### config.mk
export PLATFORM = ihp-sg13g2
export DESIGN_NAME = uart_tx_fifo_flat
export DESIGN_NICKNAME = d
export VERILOG_FILES = /design/src/rtl/uart_pkg.sv /design/src/rtl/uart_tx_fifo_if.sv /design/src/rtl/uart_sync_fifo.sv /design/src/rtl/uart_tx_fifo.sv /design/src/flat_wrapper.sv
export SDC_FILE = /design/constraint.sdc
export NUM_CORES = 1
export LEC_CHECK = 0
export ABC_CLOCK_PERIOD_IN_PS = 1800
export BUFFER_PORTS_ARGS = -buffer_cell sg13g2_buf_2
export CAP_MARGIN = 30
export CORE_MARGIN = 20
export CORE_UTILIZATION = 35
export DETAILED_ROUTE_END_ITERATION = 7
export GPL_TIMING_DRIVEN = 0
export HOLD_SLACK_MARGIN = 0.15
export PLACE_DENSITY = 0.48
export SLEW_MARGIN = 5
export SYNTH_ARGS = -nofsm -noshare
export SYNTH_HDL_FRONTEND = slang
export SYNTH_SLANG_ARGS = --single-unit
### constraint.sdc
create_clock -name clk -period 1.8 [get_ports clk]
set_clock_uncertainty 0.2 [all_clocks]
set_input_delay 0.27 -clock clk [delete_from_list [all_inputs] [get_ports clk]]
set_output_delay 0.27 -clock clk [all_outputs]
set_load 0.01 [all_outputs]
### src/rtl/uart_pkg.sv
// Shared types and defaults for the UART transmit-side byte buffer.
package uart_pkg;

    localparam int UART_DW     = 8;
    localparam int DEF_DEPTH   = 16;
    localparam int DEF_TIMEOUT = 2048;

    typedef enum logic [1:0] {
        S_IDLE  = 2'd0,
        S_START = 2'd1,
        S_WAIT  = 2'd2
    } tx_state_t;

endpackage

### src/rtl/uart_tx_fifo_if.sv
// Host write port, transmitter handshake and error flags of uart_tx_fifo.
interface uart_tx_fifo_if
    import uart_pkg::*;
#(
    parameter int DEPTH = DEF_DEPTH
);

    localparam int CW = $clog2(DEPTH) + 1;

    logic               wr_en;
    logic [UART_DW-1:0] wr_data;
    logic               full;
    logic               empty;
    logic [CW-1:0]      count;
    logic               newd;
    logic [UART_DW-1:0] datatx;
    logic               donetx;
    logic               overflow;
    logic               tx_timeout;
    logic               clr_err;

    // Environment side: host writer plus the UART transmitter.
    modport master (
        output wr_en, wr_data, donetx, clr_err,
        input  full, empty, count, newd, datatx, overflow, tx_timeout
    );

    // Buffer side.
    modport slave (
        input  wr_en, wr_data, donetx, clr_err,
        output full, empty, count, newd, datatx, overflow, tx_timeout
    );

endinterface

### src/rtl/uart_sync_fifo.sv
// Synchronous byte FIFO: storage, wrapping pointers, occupancy count.
// Writes while full are dropped and reported on wr_drop.
module uart_sync_fifo
    import uart_pkg::*;
#(
    parameter int DEPTH = DEF_DEPTH
) (
    input  logic                 clk,
    input  logic                 rst,
    input  logic                 wr_en,
    input  logic [UART_DW-1:0]   wr_data,
    input  logic                 rd_en,
    output logic [UART_DW-1:0]   rd_data,
    output logic                 full,
    output logic                 empty,
    output logic [$clog2(DEPTH):0] count,
    output logic                 wr_drop
);

    localparam int AW = $clog2(DEPTH);
    localparam int CW = AW + 1;

    logic [UART_DW-1:0] mem [DEPTH];
    logic [AW-1:0]      wr_ptr;
    logic [AW-1:0]      rd_ptr;
    logic               wr_ok;
    logic               rd_ok;

    assign full    = (count == CW'(DEPTH));
    assign empty   = (count == '0);
    assign wr_ok   = wr_en && !full;
    assign rd_ok   = rd_en && !empty;
    assign wr_drop = wr_en && full;
    assign rd_data = mem[rd_ptr];

    // Storage write; contents need no reset since count gates every read.
    always_ff @(posedge clk) begin
        if (wr_ok) begin
            mem[wr_ptr] <= wr_data;
        end
    end

    // Pointer and occupancy bookkeeping; pointers wrap naturally.
    always_ff @(posedge clk) begin
        if (!rst) begin
            wr_ptr <= '0;
            rd_ptr <= '0;
            count  <= '0;
        end else begin
            if (wr_ok) begin
                wr_ptr <= wr_ptr + AW'(1);
            end
            if (rd_ok) begin
                rd_ptr <= rd_ptr + AW'(1);
            end
            case ({wr_ok, rd_ok})
                2'b10:   count <= count + CW'(1);
                2'b01:   count <= count - CW'(1);
                default: count <= count;
            endcase
        end
    end

endmodule

### src/rtl/uart_tx_fifo.sv
// Byte buffer and transmit sequencer in front of the UART transmitter.
// Pops one byte, strobes newd, waits for donetx (or a timeout), repeats.
module uart_tx_fifo
    import uart_pkg::*;
#(
    parameter int DEPTH   = DEF_DEPTH,
    parameter int TIMEOUT = DEF_TIMEOUT
) (
    input  logic          clk,
    input  logic          rst,
    uart_tx_fifo_if.slave bus
);

    localparam int TW = (TIMEOUT > 2) ? $clog2(TIMEOUT) : 1;
    localparam logic [TW-1:0] TMO_LAST = TW'(TIMEOUT - 1);

    tx_state_t          state;
    logic [TW-1:0]      tmo_cnt;
    logic               pop;
    logic               wr_drop;
    logic [UART_DW-1:0] head;

    assign pop = (state == S_IDLE) && !bus.empty;

    uart_sync_fifo #(
        .DEPTH (DEPTH)
    ) u_fifo (
        .clk     (clk),
        .rst     (rst),
        .wr_en   (bus.wr_en),
        .wr_data (bus.wr_data),
        .rd_en   (pop),
        .rd_data (head),
        .full    (bus.full),
        .empty   (bus.empty),
        .count   (bus.count),
        .wr_drop (wr_drop)
    );

    // Sticky overflow: a set on the same edge as clr_err wins.
    always_ff @(posedge clk) begin
        if (!rst) begin
            bus.overflow <= 1'b0;
        end else if (wr_drop) begin
            bus.overflow <= 1'b1;
        end else if (bus.clr_err) begin
            bus.overflow <= 1'b0;
        end
    end

    // Transmit sequencer with registered newd/datatx and sticky timeout.
    always_ff @(posedge clk) begin
        if (!rst) begin
            state          <= S_IDLE;
            tmo_cnt        <= '0;
            bus.newd       <= 1'b0;
            bus.datatx     <= '0;
            bus.tx_timeout <= 1'b0;
        end else begin
            bus.newd <= 1'b0;
            if (bus.clr_err) begin
                bus.tx_timeout <= 1'b0;
            end
            case (state)
                S_IDLE: begin
                    if (pop) begin
                        bus.datatx <= head;
                        state      <= S_START;
                    end
                end
                S_START: begin
                    bus.newd <= 1'b1;
                    tmo_cnt  <= '0;
                    state    <= S_WAIT;
                end
                S_WAIT: begin
                    if (bus.donetx) begin
                        state <= S_IDLE;
                    end else if (tmo_cnt == TMO_LAST) begin
                        bus.tx_timeout <= 1'b1;
                        state          <= S_IDLE;
                    end else begin
                        tmo_cnt <= tmo_cnt + TW'(1);
                    end
                end
                default: state <= S_IDLE;
            endcase
        end
    end

endmodule

### src/flat_wrapper.sv
// flat-port wrapper written by rule: the top's interface ports become plain ports
module uart_tx_fifo_flat import uart_pkg::*;
#(
    parameter int DEPTH   = DEF_DEPTH,
    parameter int TIMEOUT = DEF_TIMEOUT
)
  (clk, rst, bus_wr_en, bus_wr_data, bus_donetx, bus_clr_err, bus_full, bus_empty, bus_count, bus_newd, bus_datatx, bus_overflow, bus_tx_timeout);
  uart_tx_fifo_if #(.DEPTH(DEPTH)) bus_i ();
  input  logic clk;
  input  logic rst;
  input wire logic [$bits(bus_i.wr_en)-1:0] bus_wr_en;
  input wire logic [$bits(bus_i.wr_data)-1:0] bus_wr_data;
  input wire logic [$bits(bus_i.donetx)-1:0] bus_donetx;
  input wire logic [$bits(bus_i.clr_err)-1:0] bus_clr_err;
  output wire logic [$bits(bus_i.full)-1:0] bus_full;
  output wire logic [$bits(bus_i.empty)-1:0] bus_empty;
  output wire logic [$bits(bus_i.count)-1:0] bus_count;
  output wire logic [$bits(bus_i.newd)-1:0] bus_newd;
  output wire logic [$bits(bus_i.datatx)-1:0] bus_datatx;
  output wire logic [$bits(bus_i.overflow)-1:0] bus_overflow;
  output wire logic [$bits(bus_i.tx_timeout)-1:0] bus_tx_timeout;
  assign bus_i.wr_en = bus_wr_en;
  assign bus_i.wr_data = bus_wr_data;
  assign bus_i.donetx = bus_donetx;
  assign bus_i.clr_err = bus_clr_err;
  assign bus_full = bus_i.full;
  assign bus_empty = bus_i.empty;
  assign bus_count = bus_i.count;
  assign bus_newd = bus_i.newd;
  assign bus_datatx = bus_i.datatx;
  assign bus_overflow = bus_i.overflow;
  assign bus_tx_timeout = bus_i.tx_timeout;
  uart_tx_fifo #(.DEPTH(DEPTH), .TIMEOUT(TIMEOUT)) u_core (.clk(clk), .rst(rst), .bus(bus_i));
endmodule
### ihp-sg13g2_excerpts/config.mk
# From ihp-sg13g2/config.mk (excerpt)
# The design's config.mk overrides what is set with ?=.
export DONT_USE_CELLS += \
sg13g2_lgcp_1 \
sg13g2_sighold \
sg13g2_slgcp_1 \
sg13g2_dfrbp_2
export IO_PLACER_V ?= Metal2
export IO_PLACER_H ?= Metal3
export MIN_ROUTING_LAYER    ?= Metal2
export MAX_ROUTING_LAYER    ?= Metal5
### ihp-sg13g2_excerpts/tech.lef
# From ihp-sg13g2/lef/sg13g2_tech.lef (excerpt)
LAYER Metal1
  TYPE ROUTING ;
  DIRECTION HORIZONTAL ;
  PITCH 0.42 ;
  WIDTH 0.16 ;
END Metal1
LAYER Metal2
  TYPE ROUTING ;
  DIRECTION VERTICAL ;
  PITCH 0.48 ;
  WIDTH 0.20 ;
END Metal2
LAYER Metal3
  TYPE ROUTING ;
  DIRECTION HORIZONTAL ;
  PITCH 0.42 ;
  WIDTH 0.20 ;
END Metal3
LAYER Metal4
  TYPE ROUTING ;
  DIRECTION VERTICAL ;
  PITCH 0.48 ;
  WIDTH 0.20 ;
END Metal4
LAYER Metal5
  TYPE ROUTING ;
  DIRECTION HORIZONTAL ;
  PITCH 0.42 ;
  WIDTH 0.20 ;
END Metal5
# From ihp-sg13g2/lef/sg13g2_stdcell.lef (excerpt)
SITE CoreSite
  CLASS CORE ;
  SIZE 0.48 BY 3.78 ;
END CoreSite
### ihp-sg13g2_excerpts/setRC.tcl
# From ihp-sg13g2/setRC.tcl (excerpt)
# kohm/um and pF/um, for estimates until the routed wires are extracted.
set_layer_rc -layer Metal2 -resistance 2.53519E-03 -capacitance 1.69121E-04
set_layer_rc -layer Metal3 -resistance 1.54329E-03 -capacitance 1.82832E-04
set_layer_rc -layer Metal4 -resistance 6.31424E-04 -capacitance 1.66454E-04
set_layer_rc -layer Metal5 -resistance 6.84051E-04 -capacitance 8.57431E-05
set_wire_rc -signal -resistance 2.07259E-03 -capacitance 1.73072E-04
set_wire_rc -clock -resistance 2.48603E-03 -capacitance 1.44812E-04
### ihp-sg13g2_excerpts/cells.lib
/* An excerpt, not the whole library; the values are those that the flow read. It holds, for a
   selection of cell families, the type with the most total area after synthesis (run 1). It also
   covers part of the worst setup path after synthesis (run 1). Delay tables are given for some arcs
   of that path. Other cells, attributes and tables are omitted. */
/* ihp-sg13g2/lib/sg13g2_stdcell_typ_1p20V_25C.lib */
library (sg13g2_stdcell_typ_1p20V_25C) {
  delay_model : table_lookup;
  capacitive_load_unit (1,pf);
  leakage_power_unit : "1pW";
  time_unit : "1ns";
  voltage_unit : "1V";
  nom_temperature : 25;
  nom_voltage : 1.2;
  operating_conditions (sg13g2_stdcell_typ_1p20V_25C) {
    process : 1;
    temperature : 25;
    voltage : 1.2;
  }
  lu_table_template (TIMING_DELAY_7x7ds1) {
    variable_1 : input_net_transition;
    variable_2 : total_output_net_capacitance;
  }
  cell (sg13g2_buf_8) {
    area : 23.5872;
    pin (X) {
      direction : "output";
      function : "A";
      timing () {
        related_pin : "A";
        timing_sense : positive_unate;
        timing_type : combinational;
        cell_fall (TIMING_DELAY_7x7ds1) {
          index_1 ("0.0186, 0.0966, 0.174, 0.3294, 0.6408, 1.263, 2.5074");
          index_2 ("0.001, 0.1872, 0.312, 0.5184, 0.864, 1.44, 2.4");
          values ( \
            "0.0630408, 0.128584, 0.164302, 0.222447, 0.319423, 0.480942, 0.749679", \
            "0.100198, 0.166951, 0.202729, 0.260967, 0.357986, 0.519298, 0.787991", \
            "0.124937, 0.193854, 0.229647, 0.287936, 0.384826, 0.546217, 0.814808", \
            "0.160674, 0.234479, 0.270332, 0.328381, 0.425315, 0.58644, 0.855168", \
            "0.209615, 0.292884, 0.329405, 0.386781, 0.483137, 0.643491, 0.912004", \
            "0.270826, 0.368124, 0.405768, 0.465241, 0.5607, 0.720198, 0.98756", \
            "0.347584, 0.465706, 0.509064, 0.569767, 0.666411, 0.82741, 1.09411" \
          );
        }
      }
    }
    pin (A) {
      direction : "input";
      capacitance : 0.00856578;
    }
  }
  cell (sg13g2_dfrbpq_1) {
    area : 48.9888;
    cell_leakage_power : 510.516;
    pin (Q) {
      direction : "output";
      function : "IQ";
    }
    pin (CLK) {
      direction : "input";
      capacitance : 0.00276968;
    }
    pin (D) {
      direction : "input";
      capacitance : 0.00141962;
    }
    pin (RESET_B) {
      direction : "input";
      capacitance : 0.00508666;
    }
    ff (IQ,IQN) {
      clear : "RESET_B'";
      clocked_on : "CLK";
      next_state : "D";
    }
  }
  cell (sg13g2_mux2_1) {
    area : 18.144;
    cell_leakage_power : 246.339;
    pin (X) {
      direction : "output";
      function : "(!S*A0)+(S*A1)";
    }
    pin (A0) {
      direction : "input";
      capacitance : 0.00278055;
    }
    pin (A1) {
      direction : "input";
      capacitance : 0.00288461;
    }
    pin (S) {
      direction : "input";
      capacitance : 0.00505031;
    }
  }
  cell (sg13g2_nand2_1) {
    area : 7.2576;
    cell_leakage_power : 81.2456;
    pin (Y) {
      direction : "output";
      function : "!(A*B)";
    }
    pin (A) {
      direction : "input";
      capacitance : 0.00288593;
    }
    pin (B) {
      direction : "input";
      capacitance : 0.00297812;
    }
  }
  cell (sg13g2_nor2_1) {
    area : 7.2576;
    cell_leakage_power : 82.9235;
    pin (Y) {
      direction : "output";
      function : "!(A+B)";
      timing () {
        related_pin : "B";
        timing_sense : negative_unate;
        timing_type : combinational;
        cell_fall (TIMING_DELAY_7x7ds1) {
          index_1 ("0.0186, 0.0966, 0.174, 0.3294, 0.6408, 1.263, 2.5074");
          index_2 ("0.001, 0.0234, 0.039, 0.0648, 0.108, 0.18, 0.3");
          values ( \
            "0.0219387, 0.0737406, 0.108211, 0.165142, 0.260506, 0.419373, 0.68405", \
            "0.0431965, 0.119781, 0.157191, 0.215366, 0.310773, 0.469518, 0.734276", \
            "0.0545436, 0.154157, 0.198188, 0.261703, 0.359724, 0.518755, 0.783124", \
            "0.0688692, 0.205559, 0.262306, 0.339533, 0.449556, 0.615191, 0.880689", \
            "0.0873237, 0.280785, 0.358076, 0.459941, 0.597672, 0.790102, 1.0737", \
            "0.10902, 0.384406, 0.495475, 0.63532, 0.822689, 1.06863, 1.40788", \
            "0.131103, 0.515321, 0.67762, 0.882984, 1.14255, 1.48329, 1.92656" \
          );
        }
      }
    }
    pin (A) {
      direction : "input";
      capacitance : 0.00304068;
    }
    pin (B) {
      direction : "input";
      capacitance : 0.00291906;
    }
  }
  cell (sg13g2_o21ai_1) {
    area : 9.072;
    pin (Y) {
      direction : "output";
      function : "!((A1+A2)*B1)";
      timing () {
        related_pin : "A2";
        timing_sense : negative_unate;
        timing_type : combinational;
        cell_rise (TIMING_DELAY_7x7ds1) {
          index_1 ("0.0186, 0.0966, 0.174, 0.3294, 0.6408, 1.263, 2.5074");
          index_2 ("0.001, 0.0234, 0.039, 0.0648, 0.108, 0.18, 0.3");
          values ( \
            "0.0584838, 0.216364, 0.323736, 0.501108, 0.797254, 1.29094, 2.11355", \
            "0.0878974, 0.251992, 0.359716, 0.537206, 0.834034, 1.32767, 2.1505", \
            "0.108542, 0.286795, 0.394957, 0.572486, 0.869307, 1.3633, 2.186", \
            "0.138326, 0.351492, 0.466028, 0.646014, 0.942668, 1.43697, 2.25916", \
            "0.182284, 0.454787, 0.590403, 0.787454, 1.09313, 1.58775, 2.4096", \
            "0.246029, 0.602823, 0.773941, 1.01491, 1.36082, 1.8818, 2.7062", \
            "0.341258, 0.812032, 1.03885, 1.34698, 1.78162, 2.39048, 3.28783" \
          );
        }
      }
    }
    pin (A1) {
      direction : "input";
      capacitance : 0.00337155;
    }
    pin (A2) {
      direction : "input";
      capacitance : 0.0033406;
    }
    pin (B1) {
      direction : "input";
      capacitance : 0.00320963;
    }
  }
}
# Word-level counts from Yosys, hierarchy flattened
# Memory sizes are Yosys's and may differ from the RTL's. A register that Yosys moved wholly into a read port is not among the register bits.
# Cells that the tools add are included.
# W data, S select, Z words.
# classes
add_sub_neg,5
n_eq_ne,10
mux,17
reduce_logical,15
# ops
op,n
$mux W11,2
$pmux W11 S2,1
$add A11 B1 Y11 const B,1
$eq A11 B11 Y1 const B,1
$pmux W5 S2,1
$mux W1,9
$add A4 B1 Y4 const B,2
$mux W2,3
$ne A2 B2 Y1 const B,3
$pmux W2 S3,1
$reduce_bool A2 Y1,3
$add A5 B1 Y5 const B,1
$eq A5 B5 Y1 const B,1
$logic_not A5 Y1,1
$sub A5 B1 Y5 const B,1
$eq A2 B1 Y1 const B,2
$eq A2 B2 Y1 const B,2
$logic_and A1 B1 Y1,4
$reduce_and A2 Y1,2
$logic_not A1 Y1,3
$ne A3 B2 Y1 const B,1
$reduce_and A3 Y1,1
$logic_not A2 Y1,1
# totals
ff_bits,29
ramBits,128
in_bits,13
output_inout_bits,18
word_cells,56
memories,1
# memory_table
name,words,width,read_ports,rd_ports_with_merged_regs,write_ports,line,rtl
u_core.u_fifo.mem,16,8,1,1,1,uart_sync_fifo.sv:23,logic [UART_DW-1:0] mem [DEPTH];

# Longest topological paths before layout
# Gate-level depths: netlist (run 1).
# depth
ltp_word,6
ltp_mapped,8
mapped_depth_nobuf,5

# Cells and area by module
# Synthesis (run 1) repeated with hierarchy kept, for this count alone.
# unflattened
hier_cells,622
area_unflattened_um2,14888.3
# modules_own_cells
module,n_inst,cells_each,area_each_um2,seq_area_each_um2
uart_sync_fifo,1,494,12751.0,7103.4
uart_tx_fifo,1,128,2137.3,1175.7

# Least setup slack after synthesis (run 1)
# OpenSTA, ideal clock, no wires.
# synth_timing
kind,register -> register
from,register u_core.u_fifo.count[0]
to,memory u_core.u_fifo.mem[9][0]
setup_time_ps,122
t_arrival_ps,1118
required_time_ps,1478
setup_slack_ps,360
stages_incl_launch_ff,9
path_buffers,3
period_less_slack_ps,1440
cell_sequence,dfrbpq_1 -> buf_8 -> or4_1 -> buf_4 -> o21ai_1 -> nor2_1 -> nand2_1 -> buf_8 -> mux2_1
# synth_via
elab_chain_cells,5
# synth_lines
item,line,rtl
"start, declared",uart_sync_fifo.sv:16,"output logic [$clog2(DEPTH):0] count,"
"start signal, assigned",uart_sync_fifo.sv:57,2'b10: count <= count + CW'(1);
"start signal, assigned",uart_sync_fifo.sv:58,2'b01: count <= count - CW'(1);
"start signal, assigned",uart_sync_fifo.sv:59,default: count <= count;
$eq A5 B5 Y1,uart_sync_fifo.sv:29,assign full = (count == CW'(DEPTH));
$logic_not A1 Y1,uart_sync_fifo.sv:31,assign wr_ok = wr_en && !full;
$logic_and A1 B1 Y1,uart_sync_fifo.sv:31,
$mux W1,uart_sync_fifo.sv:38,if (wr_ok) begin
$mux W1 (not written as such),uart_sync_fifo.sv:39,mem[wr_ptr] <= wr_data;
"end, declared",uart_sync_fifo.sv:23,
# Every way passes these cells.

# The excerpt's cells in the synthesized netlist (run 1)
# synth_cell_usage
cell,n,total_area_um2
dfrbpq_1,165,8083.2
mux2_1,133,2413.2
nand2_1,35,254.0
nor2_1,32,232.2
buf_8,9,212.3
o21ai_1,12,108.9
other types (32),198,3171.5
all cells,584,14475.2

# Cell delays on the worst setup path before layout (run 1)
# OpenSTA, ideal clock, no wires.
# synth_launch
kind,register -> register
launch_clk_at_ns,0.0000
# synth_path_arcs
cell,pins,edge_in_out,input_transition_ns,fanout,load_cap_pF,arc_delay_ns
dfrbpq_1,CLK->Q,rise->fall,0.0000,2,0.0184,0.1879
buf_8,A->X,fall->fall,0.0644,8,0.0277,0.0944
or4_1,A->X,fall->fall,0.0274,1,0.0036,0.1992
buf_4,A->X,fall->fall,0.0440,6,0.0180,0.0865
o21ai_1,A2->Y,fall->rise,0.0296,3,0.0145,0.1582
nor2_1,B->Y,rise->fall,0.1774,3,0.0086,0.0887
nand2_1,B->Y,fall->rise,0.0628,1,0.0087,0.0664
buf_8,A->X,rise->rise,0.0562,8,0.0408,0.0898
mux2_1,S->X,rise->fall,0.0351,1,0.0014,0.1470
# synth_capture
t_arrival_ns,1.1179
required_time_ns,1.4778
setup_slack_ns,0.3599

==> results of run 1 <==
-- through the flow --
stage	total power, mW	setup slack (ns)	cell area (um^2)
after global placement	7.64	0.0250	15800
after global routing	12.5	0.0163	20100
final	12.0	0.115	20100
after floorplan	7.18	0.360	15700
after CTS	12.1	0.0155	20100
after detailed placement	7.73	-0.236	16000
-- layer usage --
layer   wire (um)  part of all wire [%]
Metal3      13700                    45
Metal5          0                     0
Metal4        378                   1.3
Metal2      16100                    53
-- state kept, by name, summed over array words and instances (netlist names), 2 cells and up --
register	flops
u_core.u_fifo.wr_ptr	4
u_core.state	2
u_core.bus.datatx	8
u_core.u_fifo.count	5
u_core.u_fifo.rd_ptr	4
u_core.tmo_cnt	11
u_core.u_fifo.mem	128
-- report_power, final --
part,internal [mW],total [mW],switching [mW]
combinational,1.50,2.41,0.915
sequential,5.63,5.76,0.135
clock,2.64,3.87,1.23
total,9.77,12.0,2.28
-- worst max-delay path, cell delays in order (launching register included) --
cell and delay [ns]:
dfrbpq_1 0.17, buf_4 0.15, buf_2 0.15, buf_2 0.25
mux4_1 0.30, mux4_1 0.22, nand2_1 0.06, a21oi_1 0.06
-- logic make-up after synthesis --
logic type      Yosys count  synth area share (%)
buf+inv                  74                  5.60
xor+xnor                 10                  1.00
other cells               1                0.0501
flops                   165                  55.8
mux                     174                  27.3
compound gates           34                  2.33
simple gates            126                  7.83
-- layout make-up --
type,instances,share of cell area [%]
inverter,10,0.271
tie,165,5.96
buffer,64,3.77
clock inverter,5,0.135
timing repair buffer,197,14.4
multi-input combinational,344,27.7
clock buffer,49,7.49
sequential,165,40.2
-- what timing repair did --
item / in CTS / in global routing
setup endpoints to repair: 7 / 19
cloned: 0 / 0
hold buffers: 154 / 0
hold endpoints to repair: 154 / 0
gates resized for setup: 7 / 6
-- cells in the final DEF (no fill, tap or decap), types with 2 or more instances in the layout --
| cell type | netlist | routed |
|---|---|---|
| a21oi_1 | 15 | 15 |
| a21oi_2 | 2 | 2 |
| a221oi_1 | 2 | 2 |
| a22oi_1 | 2 | 2 |
| and2_1 | 6 | 6 |
| and3_1 | 3 | 3 |
| and4_1 | 5 | 5 |
| buf_1 | 31 | 44 |
| buf_16 | 1 | 17 |
| buf_2 | 11 | 38 |
| buf_4 | 12 | 15 |
| buf_8 | 9 | 42 |
| dfrbpq_1 | 165 | 165 |
| dlygate4sd3_1 | 0 | 154 |
| inv_1 | 10 | 15 |
| mux2_1 | 133 | 133 |
| mux4_1 | 40 | 40 |
| nand2_1 | 35 | 35 |
| nand2b_1 | 2 | 2 |
| nand3_1 | 13 | 13 |
| nand4_1 | 9 | 9 |
| nor2_1 | 32 | 32 |
| nor2b_1 | 5 | 5 |
| nor3_1 | 5 | 5 |
| nor3_2 | 2 | 2 |
| o21ai_1 | 12 | 12 |
| or3_1 | 2 | 2 |
| tiehi | 1 | 165 |
| xnor2_1 | 6 | 6 |
| xor2_1 | 4 | 4 |
-- final timing paths --
check                     startpoint                    to  slack [ns]  cells past startpoint
max          u_core.u_fifo.rd_ptr[1]  u_core.bus.datatx[6]        0.12                      7
min                u_core.tmo_cnt[9]     u_core.tmo_cnt[9]        0.16                      2
max reg2reg  u_core.u_fifo.rd_ptr[1]  u_core.bus.datatx[6]        0.12                      7
min reg2reg        u_core.tmo_cnt[9]     u_core.tmo_cnt[9]        0.16                      2
==> flow_metrics.env, run 1 <==
export IMPL_fillerInstances=2255
export IMPL_wl_mm=30.2
export IMPL_gp_congestion=0.459
export IMPL_end_kind="flop"
export IMPL_crit_path_start_kind="flop"
export IMPL_cts_buffers=49
export IMPL_period_share_pct=93.6
export IMPL_n_antenna_cell=0
export IMPL_drv_fanout=1
export IMPL_setup_worst_path_class="reg -> reg"
export IMPL_die_w_um=243
export IMPL_grt_usage_pct=7.05
export IMPL_holdCritPathClass="reg -> reg"
export IMPL_cap_violations=0
export IMPL_vias=5565
export IMPL_grt_use_metal4_pct=0
export IMPL_syn_to_final_growth_pct=38.8
export IMPL_path_clk_slew_ns=0.03
export IMPL_io_buffers=20
export IMPL_place_inst=791
export IMPL_max_clock_freq_mhz=593
export IMPL_final_instance_count_excl_fill=999
export IMPL_ys_seq_area_share_pct=55.8
export IMPL_cts_sinks=165
export IMPL_tritoncts="built"
export IMPL_seq_area_um2=8080
export IMPL_grt_use_metal3_pct=11.5
export IMPL_netlist_area_um2=14500
export IMPL_synthFlopType="dfrbpq_1"
export IMPL_wire_per_inst_um=30.2
export IMPL_fp_row_count=53
export IMPL_die_h_um=243
export IMPL_drive_gt1_share_pct=12.1
export IMPL_drt_iter0_markers=205
export IMPL_final_nets=1009
export IMPL_finalSetupTns_ns=0
export IMPL_utilization_pct=49.4
export IMPL_grtUsagemetal2_pct=17.4
export IMPL_clkLatencyLatePin_ns=0.37
export IMPL_status="complete, but fails checks"
export IMPL_ys_ff_latch=165
export IMPL_timing_final_max_slew_violations=0
export IMPL_yosysUniqueCellTypes=38
export IMPL_yosys_area_top_type="dfrbpq_1"
export IMPL_synthTopCellsByArea="dfrbpq_1 56%, mux2_1 17%, mux4_1 11%"
export IMPL_die_area_um2=59200
export IMPL_busiest_layer="Metal2"
export IMPL_grt_overflow=0
export IMPL_core_region_area_um2=40700
export IMPL_yosys_top_cells_count="165 x dfrbpq_1, 133 x mux2_1, 40 x mux4_1"
export IMPL_period_needed_ns=1.68
export IMPL_final_antenna_net_count=0
export IMPL_grt_max_degree=17
export IMPL_pin_count=31
export IMPL_cts_buffer_depth=3
export IMPL_hpwl_mm=19.9
export IMPL_tightest_slew_ns=0.390
export IMPL_setup_viol=0
export IMPL_timing_hold_ws_ns=0.164
export IMPL_violations="max-fanout violations"
export IMPL_p_leak_nw=1440
export IMPL_rsz0062_at_grt="false"
export IMPL_yosysMostFrequentCell="dfrbpq_1"
export IMPL_power_per_cell_area_nw_per_um2=599
export IMPL_cts_root_buf="buf_8"
export IMPL_synth_top_area_share_pct=55.8
export IMPL_critPathRequiredTime_ns=1.84
export IMPL_vdd_drop_max_uv=12000
export IMPL_grt_pass1_wl_mm=46.3
export IMPL_hold_violations=0
export IMPL_htreeDepth=5
export IMPL_grt_pass1_vias=6216
export IMPL_multiInputGateArea_um2=5570
export IMPL_start_util_pct=35.6
export IMPL_synth_cells=584
export IMPL_route_detailed_drc=0
export IMPL_slew_headroom_pct=84.5
export IMPL_antenna_found_initial=0
export IMPL_firstDrtPassIters=4
export IMPL_nWellTaps=0
export IMPL_cts_setup_buffers=0
export IMPL_yosysWarningCount=1
export IMPL_viasPerCell=5.57
export IMPL_cp_data_arrival_time_ns=1.73
export IMPL_worst_path_max_fanout=8
export IMPL_avgSynthCellArea_um2=24.8
Power figures use the tool's default switching activity.
==> inputs of run 2 (changes only) <==
ABC_CLOCK_PERIOD_IN_PS = 1900   (was 1800)
PLACE_DENSITY = unset   (was 0.48)
PLACE_DENSITY_LB_ADDON = 0.08   (was unset)
clock period = 1.9 ns   (was 1.8 ns; I/O delays follow)
==> flow_metrics.env, run 2 (synthesized netlist as in run 1, its figures left out) <==
export IMPL_firstDrtPassIters=4
export IMPL_start_util_pct=35.6
export IMPL_final_nets=1012
export IMPL_crit_path_start_kind="flop"
export IMPL_htreeDepth=5
export IMPL_worst_path_max_fanout=8
export IMPL_critPathRequiredTime_ns=1.94
export IMPL_pin_count=31
export IMPL_preCtsSetupSlack_ns=-0.139
export IMPL_grt_usage_pct=7.00
export IMPL_syn_to_final_growth_pct=38.8
export IMPL_tightest_slew_ns=0.381
export IMPL_violations="max-fanout violations"
export IMPL_wire_per_inst_um=30.2
export IMPL_die_h_um=243
export IMPL_drt_iter0_markers=149
export IMPL_final_instance_count_excl_fill=1002
export IMPL_core_region_area_um2=40700
export IMPL_n_antenna_cell=0
export IMPL_placed_cell_area_um2=16000
export IMPL_power_per_cell_area_nw_per_um2=570
export IMPL_period_needed_ns=1.77
export IMPL_grt_pass1_wl_mm=46.3
export IMPL_utilization_pct=49.4
export IMPL_cp_data_arrival_time_ns=1.81
export IMPL_clkLatencyLatePin_ns=0.37
export IMPL_final_antenna_net_count=0
export IMPL_nWellTaps=0
export IMPL_timing_final_max_slew_violations=0
export IMPL_viasPerCell=5.52
export IMPL_fp_row_count=53
export IMPL_gp_congestion=0.461
export IMPL_fin_area_um2=20100
export IMPL_grt_max_degree=17
export IMPL_status="complete, but fails checks"
export IMPL_die_area_um2=59200
export IMPL_finalSetupTns_ns=0
export IMPL_final_cell_mix="165 x dfrbpq_1, 165 x tiehi, 154 x dlygate4sd3_1, 133 x mux2_1, 49 x buf_1"
export IMPL_rsz0062_at_grt="false"
export IMPL_largestRegisters="u_core.u_fifo.mem: 128 flops, u_core.tmo_cnt: 11 flops, u_core.bus.datatx: 8 flops"
export IMPL_holdCritPathClass="reg -> reg"
export IMPL_timing_hold_ws_ns=0.167
export IMPL_antenna_found_initial=0
export IMPL_period_share_pct=93.1
export IMPL_drive_gt1_share_pct=11.9
export IMPL_cts_sinks=165
export IMPL_largest_register_ffs=128
export IMPL_cts_buffer_depth=3
export IMPL_tritoncts="built"
export IMPL_p_leak_nw=1440
export IMPL_setup_viol=0
export IMPL_cts_root_buf="buf_8"
export IMPL_path_clk_slew_ns=0.03
export IMPL_vdd_drop_max_uv=9680
export IMPL_hold_violations=0
export IMPL_setup_worst_path_class="reg -> reg"
export IMPL_route_detailed_drc=0
export IMPL_end_kind="flop"
export IMPL_slew_headroom_pct=84.8
export IMPL_vias=5535
export IMPL_place_inst=791
export IMPL_setup_slack_ns=0.130
export IMPL_hpwl_mm=20.2
export IMPL_cap_violations=0
export IMPL_power_mw=11.5
export IMPL_cts_buffers=49
export IMPL_grt_overflow=0
export IMPL_drv_fanout=1
export IMPL_max_clock_freq_mhz=565
export IMPL_regMostFlops="u_core.u_fifo.mem"
export IMPL_die_w_um=243
export IMPL_wl_mm=30.3
export IMPL_grt_pass1_vias=6289
export IMPL_io_buffers=20
## run 2: worst paths after layout
check                               start              endpoint  slack, ns  cells past startpoint
setup / recovery  u_core.u_fifo.rd_ptr[1]  u_core.bus.datatx[2]       0.13                      7
hold / removal          u_core.tmo_cnt[9]     u_core.tmo_cnt[9]       0.17                      2
setup reg to reg  u_core.u_fifo.rd_ptr[1]  u_core.bus.datatx[2]       0.13                      7
hold reg to reg         u_core.tmo_cnt[9]     u_core.tmo_cnt[9]       0.17                      2
## run 2: worst max-delay path, cell delays in order (launching register included)
cell      delay (ns)
dfrbpq_1        0.17
buf_4           0.16
buf_2           0.15
buf_2           0.27
mux4_1          0.34
mux4_1          0.22
nand2_1         0.05
a21oi_1         0.06
## run 2: repair_timing
action                                  CTS  global route
endpoints found under the setup margin    7            10
hold buffers                            154             0
gates resized for setup                   4             3
pin swaps                                 0             1
setup buffers                             0             3
hold endpoints to repair                154             0
## run 2: power by group
| part | internal [mW] | switching, mW |
|---|---|---|
| combinational | 1.42 | 0.894 |
| clock | 2.50 | 1.18 |
| sequential | 5.33 | 0.133 |
| total | 9.25 | 2.20 |
## run 2: area by class of cell
cell class,count,area [um^2]
clock inverters,5,27.2
repair buffers,200,2900
multi-input cells,344,5570
plain buffers,64,757
fillers,2259,20600
tie cells,165,1200
clock buffers,49,1500
inverters,10,54.4
flip-flops and latches,165,8080
## run 2: metal layers
metal / global-route usage [%] / vias to the layer above / wire [um]
Metal5: 0 / - / 0
Metal4: 0 / 0 / 146
Metal3: 12.1 / 26 / 14500
Metal2: 16.4 / 2563 / 15600
Metal1: - / 2946 / -
